[src/rtl/int_div_issue_if.sv]
// Bundles the core-side request/writeback signals and the divider req/ack bus.
// slave is the issue unit's view; master is the view of whoever drives it.
interface int_div_issue_if #(
    parameter int data_width    = 32,
    parameter int num_regs      = 32,
    parameter int reg_sel_width = $clog2(num_regs)
);
    logic                     req;
    logic [1:0]               op;
    logic [reg_sel_width-1:0] rd_sel;
    logic [data_width-1:0]    a;
    logic [data_width-1:0]    b;
    logic                     busy;
    logic                     ack;
    logic [data_width-1:0]    result;
    logic [reg_sel_width-1:0] rd_sel_out;
    logic                     div_req;
    logic [data_width-1:0]    div_a;
    logic [data_width-1:0]    div_b;
    logic                     div_ack;
    logic [data_width-1:0]    div_quotient;
    logic [data_width-1:0]    div_remainder;

    modport slave (
        input  req, op, rd_sel, a, b, div_ack, div_quotient, div_remainder,
        output busy, ack, result, rd_sel_out, div_req, div_a, div_b
    );

    modport master (
        output req, op, rd_sel, a, b, div_ack, div_quotient, div_remainder,
        input  busy, ack, result, rd_sel_out, div_req, div_a, div_b
    );
endinterface

[src/rtl/int_div_issue.sv]
// Issues RISC-V DIVU/DIV/REMU/REM ops to an unsigned iterative divider, applying
// sign fix-up on return and resolving divide-by-zero / signed overflow locally.
module int_div_issue #(
    parameter int data_width    = 32,
    parameter int num_regs      = 32,
    parameter int reg_sel_width = $clog2(num_regs)
) (
    input  logic           clk,
    input  logic           rst,
    int_div_issue_if.slave bus
);
    localparam logic [data_width-1:0] MOST_NEG = {1'b1, {(data_width-1){1'b0}}};

    typedef enum logic [2:0] {
        S_IDLE,
        S_ISSUE,
        S_WAIT,
        S_DONE,
        S_BYPASS
    } state_t;

    state_t                   r_state, w_state_next;
    logic [1:0]               r_op, w_op_next;
    logic [reg_sel_width-1:0] r_tag, w_tag_next;
    logic [data_width-1:0]    r_a, w_a_next;
    logic [data_width-1:0]    r_b, w_b_next;
    logic                     r_div_zero, w_div_zero_next;
    logic                     r_busy, w_busy_next;
    logic                     r_ack, w_ack_next;
    logic [data_width-1:0]    r_result, w_result_next;
    logic [reg_sel_width-1:0] r_rd_sel_out, w_rd_sel_out_next;
    logic                     r_div_req, w_div_req_next;
    logic [data_width-1:0]    r_div_a, w_div_a_next;
    logic [data_width-1:0]    r_div_b, w_div_b_next;

    logic                     w_in_zero;
    logic                     w_in_ovf;
    logic                     w_neg_a;
    logic                     w_neg_b;
    logic                     w_neg_res;
    logic [data_width-1:0]    w_mag_a;
    logic [data_width-1:0]    w_mag_b;
    logic [data_width-1:0]    w_div_sel;
    logic [data_width-1:0]    w_fixed;
    logic [data_width-1:0]    w_bypass_res;

    assign w_in_zero = (bus.b == '0);
    assign w_in_ovf  = bus.op[0] && (bus.a == MOST_NEG) && (bus.b == '1);

    // op[0] marks the signed variants; op[1] selects remainder over quotient.
    assign w_neg_a   = r_op[0] & r_a[data_width-1];
    assign w_neg_b   = r_op[0] & r_b[data_width-1];
    assign w_mag_a   = w_neg_a ? -r_a : r_a;
    assign w_mag_b   = w_neg_b ? -r_b : r_b;
    assign w_div_sel = r_op[1] ? bus.div_remainder : bus.div_quotient;
    assign w_neg_res = r_op[1] ? w_neg_a : (w_neg_a ^ w_neg_b);
    assign w_fixed   = w_neg_res ? -w_div_sel : w_div_sel;

    assign w_bypass_res = r_div_zero ? (r_op[1] ? r_a : '1)
                                     : (r_op[1] ? '0  : r_a);

    always_ff @(posedge clk or posedge rst) begin
        if (rst) begin
            r_state <= S_IDLE;
        end else begin
            r_state <= w_state_next;
        end
    end

    always_comb begin
        w_state_next      = r_state;
        w_op_next         = r_op;
        w_tag_next        = r_tag;
        w_a_next          = r_a;
        w_b_next          = r_b;
        w_div_zero_next   = r_div_zero;
        w_busy_next       = r_busy;
        w_ack_next        = 1'b0;
        w_result_next     = r_result;
        w_rd_sel_out_next = r_rd_sel_out;
        w_div_req_next    = 1'b0;
        w_div_a_next      = r_div_a;
        w_div_b_next      = r_div_b;

        unique case (r_state)
            // DONE is the ack cycle; busy is already low so a new op may start here.
            S_IDLE, S_DONE: begin
                w_state_next = S_IDLE;
                if (bus.req) begin
                    w_op_next       = bus.op;
                    w_tag_next      = bus.rd_sel;
                    w_a_next        = bus.a;
                    w_b_next        = bus.b;
                    w_div_zero_next = w_in_zero;
                    w_busy_next     = 1'b1;
                    w_state_next    = (w_in_zero || w_in_ovf) ? S_BYPASS : S_ISSUE;
                end
            end
            S_ISSUE: begin
                w_div_req_next = 1'b1;
                w_div_a_next   = w_mag_a;
                w_div_b_next   = w_mag_b;
                w_state_next   = S_WAIT;
            end
            S_WAIT: begin
                if (bus.div_ack) begin
                    w_ack_next        = 1'b1;
                    w_result_next     = w_fixed;
                    w_rd_sel_out_next = r_tag;
                    w_busy_next       = 1'b0;
                    w_state_next      = S_DONE;
                end
            end
            S_BYPASS: begin
                w_ack_next        = 1'b1;
                w_result_next     = w_bypass_res;
                w_rd_sel_out_next = r_tag;
                w_busy_next       = 1'b0;
                w_state_next      = S_DONE;
            end
            default: begin
                w_state_next = S_IDLE;
            end
        endcase
    end

    always_ff @(posedge clk or posedge rst) begin
        if (rst) begin
            r_op         <= '0;
            r_tag        <= '0;
            r_a          <= '0;
            r_b          <= '0;
            r_div_zero   <= 1'b0;
            r_busy       <= 1'b0;
            r_ack        <= 1'b0;
            r_result     <= '0;
            r_rd_sel_out <= '0;
            r_div_req    <= 1'b0;
            r_div_a      <= '0;
            r_div_b      <= '0;
        end else begin
            r_op         <= w_op_next;
            r_tag        <= w_tag_next;
            r_a          <= w_a_next;
            r_b          <= w_b_next;
            r_div_zero   <= w_div_zero_next;
            r_busy       <= w_busy_next;
            r_ack        <= w_ack_next;
            r_result     <= w_result_next;
            r_rd_sel_out <= w_rd_sel_out_next;
            r_div_req    <= w_div_req_next;
            r_div_a      <= w_div_a_next;
            r_div_b      <= w_div_b_next;
        end
    end

    assign bus.busy       = r_busy;
    assign bus.ack        = r_ack;
    assign bus.result     = r_result;
    assign bus.rd_sel_out = r_rd_sel_out;
    assign bus.div_req    = r_div_req;
    assign bus.div_a      = r_div_a;
    assign bus.div_b      = r_div_b;
endmodule
[src/flat_wrapper.sv]
// flat-port wrapper written by rule: the top's interface ports become plain ports
module int_div_issue_flat 
#(
    parameter int data_width    = 32,
    parameter int num_regs      = 32,
    parameter int reg_sel_width = $clog2(num_regs)
)
  (clk, rst, bus_req, bus_op, bus_rd_sel, bus_a, bus_b, bus_div_ack, bus_div_quotient, bus_div_remainder, bus_busy, bus_ack, bus_result, bus_rd_sel_out, bus_div_req, bus_div_a, bus_div_b);
  int_div_issue_if #(.data_width(data_width), .num_regs(num_regs), .reg_sel_width(reg_sel_width)) bus_i ();
  input  logic clk;
  input  logic rst;
  input wire logic [$bits(bus_i.req)-1:0] bus_req;
  input wire logic [$bits(bus_i.op)-1:0] bus_op;
  input wire logic [$bits(bus_i.rd_sel)-1:0] bus_rd_sel;
  input wire logic [$bits(bus_i.a)-1:0] bus_a;
  input wire logic [$bits(bus_i.b)-1:0] bus_b;
  input wire logic [$bits(bus_i.div_ack)-1:0] bus_div_ack;
  input wire logic [$bits(bus_i.div_quotient)-1:0] bus_div_quotient;
  input wire logic [$bits(bus_i.div_remainder)-1:0] bus_div_remainder;
  output wire logic [$bits(bus_i.busy)-1:0] bus_busy;
  output wire logic [$bits(bus_i.ack)-1:0] bus_ack;
  output wire logic [$bits(bus_i.result)-1:0] bus_result;
  output wire logic [$bits(bus_i.rd_sel_out)-1:0] bus_rd_sel_out;
  output wire logic [$bits(bus_i.div_req)-1:0] bus_div_req;
  output wire logic [$bits(bus_i.div_a)-1:0] bus_div_a;
  output wire logic [$bits(bus_i.div_b)-1:0] bus_div_b;
  assign bus_i.req = bus_req;
  assign bus_i.op = bus_op;
  assign bus_i.rd_sel = bus_rd_sel;
  assign bus_i.a = bus_a;
  assign bus_i.b = bus_b;
  assign bus_i.div_ack = bus_div_ack;
  assign bus_i.div_quotient = bus_div_quotient;
  assign bus_i.div_remainder = bus_div_remainder;
  assign bus_busy = bus_i.busy;
  assign bus_ack = bus_i.ack;
  assign bus_result = bus_i.result;
  assign bus_rd_sel_out = bus_i.rd_sel_out;
  assign bus_div_req = bus_i.div_req;
  assign bus_div_a = bus_i.div_a;
  assign bus_div_b = bus_i.div_b;
  int_div_issue #(.data_width(data_width), .num_regs(num_regs), .reg_sel_width(reg_sel_width)) u_core (.clk(clk), .rst(rst), .bus(bus_i));
endmodule
[config.mk]
export PLATFORM = ihp-sg13g2
export DESIGN_NAME = int_div_issue_flat
export DESIGN_NICKNAME = d
export VERILOG_FILES = /design/src/rtl/int_div_issue_if.sv /design/src/rtl/int_div_issue.sv /design/src/flat_wrapper.sv
export SDC_FILE = /design/constraint.sdc
export NUM_CORES = 1
export LEC_CHECK = 0
export BUFFER_PORTS_ARGS = -buffer_cell sg13g2_buf_2
export CAP_MARGIN = 15
export CORE_MARGIN = 24
export CORE_UTILIZATION = 40
export DETAILED_ROUTE_END_ITERATION = 8
export PLACE_DENSITY = 0.69
export SETUP_SLACK_MARGIN = 0.5
export SLEW_MARGIN = 0
export SYNTH_ARGS = -nofsm -noshare
export SYNTH_HDL_FRONTEND = slang
export SYNTH_SLANG_ARGS = --single-unit
[constraint.sdc]
create_clock -name clk -period 11.3 [get_ports clk]
set_clock_uncertainty 0.05 [all_clocks]
set_input_delay 1.695 -clock clk [delete_from_list [all_inputs] [get_ports clk]]
set_output_delay 1.695 -clock clk [all_outputs]
set_load 0.01 [all_outputs]
# Word level (Yosys, flattened, before mapping)
# Cells that the tools add are included.
[classes]
addsub = 3
n_mul = 0
div = 0
n_lt_le_gt_ge = 0
n_eq_ne = 8
n_shift = 0
mux = 22
n_bitwise = 3
reduce_logical = 11
[ops]
columns = ["operator", "count"]
rows = [
  ["$mux 32", 8],
  ["$neg 32->32", 3],
  ["$eq 32x32->1 const B", 2],
  ["$pmux 32 s2", 1],
  ["$logic_not 32->1", 1],
  ["$pmux 3 s4", 1],
  ["$pmux 5 s2", 1],
  ["$mux 3", 3],
  ["$eq 3x2->1 const B", 2],
  ["$mux 1", 5],
  ["$mux 5", 1],
  ["$ne 2x2->1 const B", 2],
  ["$reduce_and 2->1", 2],
  ["$eq 3x1->1 const B", 1],
  ["$eq 3x3->1 const B", 1],
  ["$logic_not 3->1", 1],
  ["$pmux 1 s3", 1],
  ["$reduce_and 3->1", 1],
  ["$reduce_bool 3->1", 1],
  ["$and 1x1->1", 2],
  ["$logic_and 1x1->1", 2],
  ["$pmux 1 s2", 1],
  ["$reduce_bool 2->1", 1],
  ["$reduce_or 2->1", 1],
  ["2 further kinds", 2],
]
[word_totals]
regBits = 179
latchBits = 0
mem_bits_rw = 0
romBits = 0
out_inout_bits = 104
wordCells = 60
n_memories = 0

# Longest topological paths before layout
[depth]
word_depth = 7
ltp_mapped = 10

# Least setup slack after synthesis
# OpenSTA, ideal clock, no wires.
[synth_timing]
path_type = "input to register"
start = "input port bus_div_quotient[1]"
end = "register u_core.r_result[22], in the netlist u_core.bus.result[22]"
setup_time_ns = 0.128
arrival_ns = 2.682
required_time_ns = 11.122
slack_ns = 8.440
cell_stages = 8
path_buffers = 2
cell_sequence = "nor4_1 > a21o_2 > nand4_1 > buf_4 > buf_2 > nor3_1 > mux2_1 > o21ai_1"
[synth_between]
elab_chain_len = 5
[synth_rtl]
columns = ["item", "line_no", "rtl"]
rows = [
  ["start: declaration", "flat_wrapper.sv:18", "input wire logic [$bits(bus_i.div_quotient)-1:0] bus_div_quotient;"],
  ["$mux 32", "int_div_issue.sv:55", "assign w_div_sel = r_op[1] ? bus.div_remainder : bus.div_quotient;"],
  ["$neg 32->32", "int_div_issue.sv:57", "assign w_fixed = w_neg_res ? -w_div_sel : w_div_sel;"],
  ["$mux 32", "int_div_issue.sv:57", ""],
  ["$mux 32", "int_div_issue.sv:106", "if (bus.div_ack) begin"],
  ["$pmux 32 s2", "int_div_issue.sv:85", "unique case (r_state)"],
  ["end signal: assignment", "int_div_issue.sv:149", "r_result <= w_result_next;"],
  ["end: declaration", "int_div_issue.sv:30", "logic [data_width-1:0] r_result, w_result_next;"],
]
# No other way between the ends. The select of a mux whose other input is x is not followed.
# A chain may end at the register's enable or synchronous reset.

# Worst setup path in the final report
[layout_timing]
start = "input port bus_req"
end = "register u_core.r_tag[1]"
[layout_between]
elab_chain_len = 1
[layout_rtl]
columns = ["item", "line_no", "rtl"]
rows = [
  ["start: declaration", "flat_wrapper.sv:12", "input wire logic [$bits(bus_i.req)-1:0] bus_req;"],
  ["$reduce_and 2->1 (no line)", "--", ""],
  ["end signal: assignment", "int_div_issue.sv:143", "r_tag <= w_tag_next;"],
  ["end: declaration", "int_div_issue.sv:24", "logic [reg_sel_width-1:0] r_tag, w_tag_next;"],
]
# No other way between the ends.

==> results.cfg <==
[outcome]
outcome = complete, but fails checks
violations = fanout limit

[global_routing]
grt_overflow = 0
antenna_found_initial = 0
use_metal3_pct = 15.0
grt.metal4_usage_pct = 0.225
grt_pass1_wl_um = 70300
grt_use_total_pct = 9.05
grt_use_metal2_pct = 21.7
grt.busiest_layer = Metal2
grt_max_degree = 17
grt_pass1_vias = 9442

[drt]
routed_via_density = 6.37
drt_wl_total_um = 48000
vias = 9094
drc = 0
ant_nets = 0
drtIter0Drc = 594
wl_per_cell_um = 33.6
drt_pass1_iterations = 5

[cells_and_area]
syn_to_final_growth_pct = 20.2
antenna_cells = 0
drive_gt1_share_pct = 21.4
final_cells = 1428
fin_nets = 1556
nFillCells = 2611

[worst_setup_path]
path_common_cell = buf_1
startpoint_type = input pin
crit_required_ns = 11.50
path_class = input pin to register
crit_chain = buf_2 -> inv_1 -> nor3_1 -> buf_1 -> buf_1 -> buf_1 -> buf_1 -> buf_1 -> mux2_1
cp_slowest_cell = nor3_1
cp.arrival_ns = 3.54
cp_max_fo = 8
end_kind = register
max_stage_delay_ns = 0.38

[flow_run]
drv_cap = 0

[clock_network]
cts_setup_buffers = 0
ctsResizeCount = 0
root_buffer = buf_8
cts_hold_buffers = 0
htree_levels = 5
clockBufferDepth = 3
cts_sinks = 179
cts_tree = built
path_clk_slew_ns = 0.03
cts_buffers = 49
clk_latency_ns = 0.37

[synthesis]
synth-compound-area-share_pct = 11.6
syn_nets = 1243
syn_avg_cell_area_um2 = 16.8
yosysSeqAreaShare_pct = 47.4
synth_comb_area_leader = simple AND/OR/NAND/NOR gates
synth_xor_area_share_pct = 5.88
yosys_warnings = 1
yosys.area_share.simple_pct = 19.7
yosysUniqueCellTypes = 37
yosysTopAreaCell = dfrbpq_1
ys_ff_latch = 179
netlist_area_um2 = 18500
yosysTopAreaCellShare_pct = 47.4
synthTopCellsByArea = dfrbpq_1 47%, mux2_1 9.9%, o21ai_1 6.2%
syn_inst = 1104
synth_mux_area_share_pct = 10.1

[die]
die_w_um = 263
die_y_um = 263
tapCellCount = 0
rows = 56
die_area_um2 = 69200
core_um2 = 45500
start_util_pct = 40.6
boundaryPins = 243

[placement]
dp_cells = 1366
numPortBuffers = 242
gp_congestion = 0.593
dp_hpwl_um = 39800

[sta]
timing.final.crit_share_pct = 29.5
drv_fanout = 1
slew_headroom_pct = 81.6
min_period_ns = 3.34
slew_viol_final = 0
grt_setup_unrepaired = false
timing.setup.tns_ns = 0
tightestPinTransition_ns = 0.461
setup_violations = 0
max_freq_ghz = 0.300
hold_viol = 0

[power]
power_density_nw_per_um2 = 140
power.leakage_nw = 1600
vdd_drop_max_mv = 1.91

[min_path]
hp-class = register to register
## synthesized netlist by cell type (all sizes together)
| cell | instances |
|---|---|
| dfrbpq | 179 |
| o21ai | 127 |
| nand2 | 115 |
| mux2 | 103 |
| buf | 87 |
| nor2 | 70 |
| nor3 | 55 |
| a21oi | 54 |
| xnor2 | 50 |
| nor4 | 39 |
| inv | 30 |
| nand4 | 26 |
| xor2 | 25 |
| or2 | 23 |
| a21o | 17 |
| and2 | 17 |
| a22oi | 16 |
| nand3 | 15 |
| nand2b | 14 |
| nor2b | 14 |
| a221oi | 8 |
| nand3b | 7 |
| or4 | 5 |
| and3 | 4 |
| or3 | 3 |
| and4 | 1 |
## stage by stage
step	setup slack [ns]	hold WS, ns	power, W	utilization (%)	cell area [um^2]
final	7.96	0.231	0.00312	48.9	22200
after global routing	7.85	0.244	0.00329	48.9	22200
after CTS	7.98	0.234	0.00313	48.9	22200
after detailed placement	7.59	0.226	0.00250	45.4	20700
after global placement	7.67	0.222	0.00247	45.4	20700
after floorplan	6.31	0.237	0.00214	-	18500
## routing by layer
metal   up-vias  routed length, um
Metal1     4640                  -
Metal2     4231              24000
Metal3      219              22400
Metal4        4               1590
Metal5        -                 27
## where the power goes
group / internal [W] / switching, W / total, W
combinational: 0.000486 / 0.000535 / 0.00102
sequential: 0.00129 / 0.000178 / 0.00146
clock: 0.000423 / 0.000207 / 0.000632
## worst max-delay path: cells and delay by family
kind / cells / cell delay, ns
AND/OR/NAND/NOR: 1 / 0.38
buffers and inverters: 7 / 1.24
multiplexers: 1 / 0.22
## state kept, by name, summed over array words and instances, names as in the netlist
register and count:
u_core.r_tag 5, u_core.r_op 2, u_core.bus.div_a 32, u_core.r_div_zero 1, u_core.r_state 3, u_core.bus.busy 1, u_core.bus.result 32, u_core.bus.rd_sel_out 5
u_core.bus.ack 1, u_core.r_b 32, u_core.bus.div_req 1, u_core.bus.div_b 32, u_core.r_a 32
## final cells by class
| class | instances | area [um^2] | share of cell area [%] |
|---|---|---|---|
| inverter | 30 | 171 | 0.767 |
| clock buffer | 49 | 1500 | 6.76 |
| timing repair buffer | 349 | 2970 | 13.4 |
| clock inverter | 13 | 70.8 | 0.318 |
| multi-input combinational | 808 | 8760 | 39.4 |
| sequential | 179 | 8770 | 39.4 |
## cell usage in the layout (no fill, tap or decap), drive strengths merged
cell type	count
a22oi	16
a21o	17
and3	4
nor3	55
nand3	15
or4	5
o21ai	127
buf	398
dfrbpq	179
mux2	103
nor2	70
and4	1
nand3b	7
and2	17
xor2	25
nor4	39
nand2	115
or2	23
nand2b	14
nor2b	14
xnor2	50
or3	3
a21oi	54
a221oi	8
nand4	26
inv	43
## cells by family (layout without fill, tap and decap cells)
group,after synthesis,in the layout
AOI/OAI and AO/OA,222,222
xor gates and xnor gates,75,75
buffers and inverters,117,441
DFF,179,179
muxes,103,103
and+or+nand+nor,408,408
## path summary, 6_finish.rpt
path	start	to	slack, ns	depth (start not counted)
setup reg to reg	u_core.r_op[1]$_DFFE_PP0P_	u_core.bus.result[29]$_DFFE_PP0P_	8.81	11
min in group asynchronous	rst	u_core.bus.result[6]$_DFFE_PP0P_	1.64	2
hold reg to reg	u_core.bus.div_a[4]$_DFFE_PP0P_	u_core.bus.div_a[4]$_DFFE_PP0P_	0.23	2
hold / removal	u_core.bus.div_a[4]$_DFFE_PP0P_	u_core.bus.div_a[4]$_DFFE_PP0P_	0.23	2
setup / recovery	bus_req	u_core.r_tag[1]$_DFFE_PP0P_	7.96	9
max in group asynchronous	rst	u_core.bus.div_a[19]$_DFFE_PP0P_	8.10	8
Note: power is estimated with default switching activity, not from simulation.
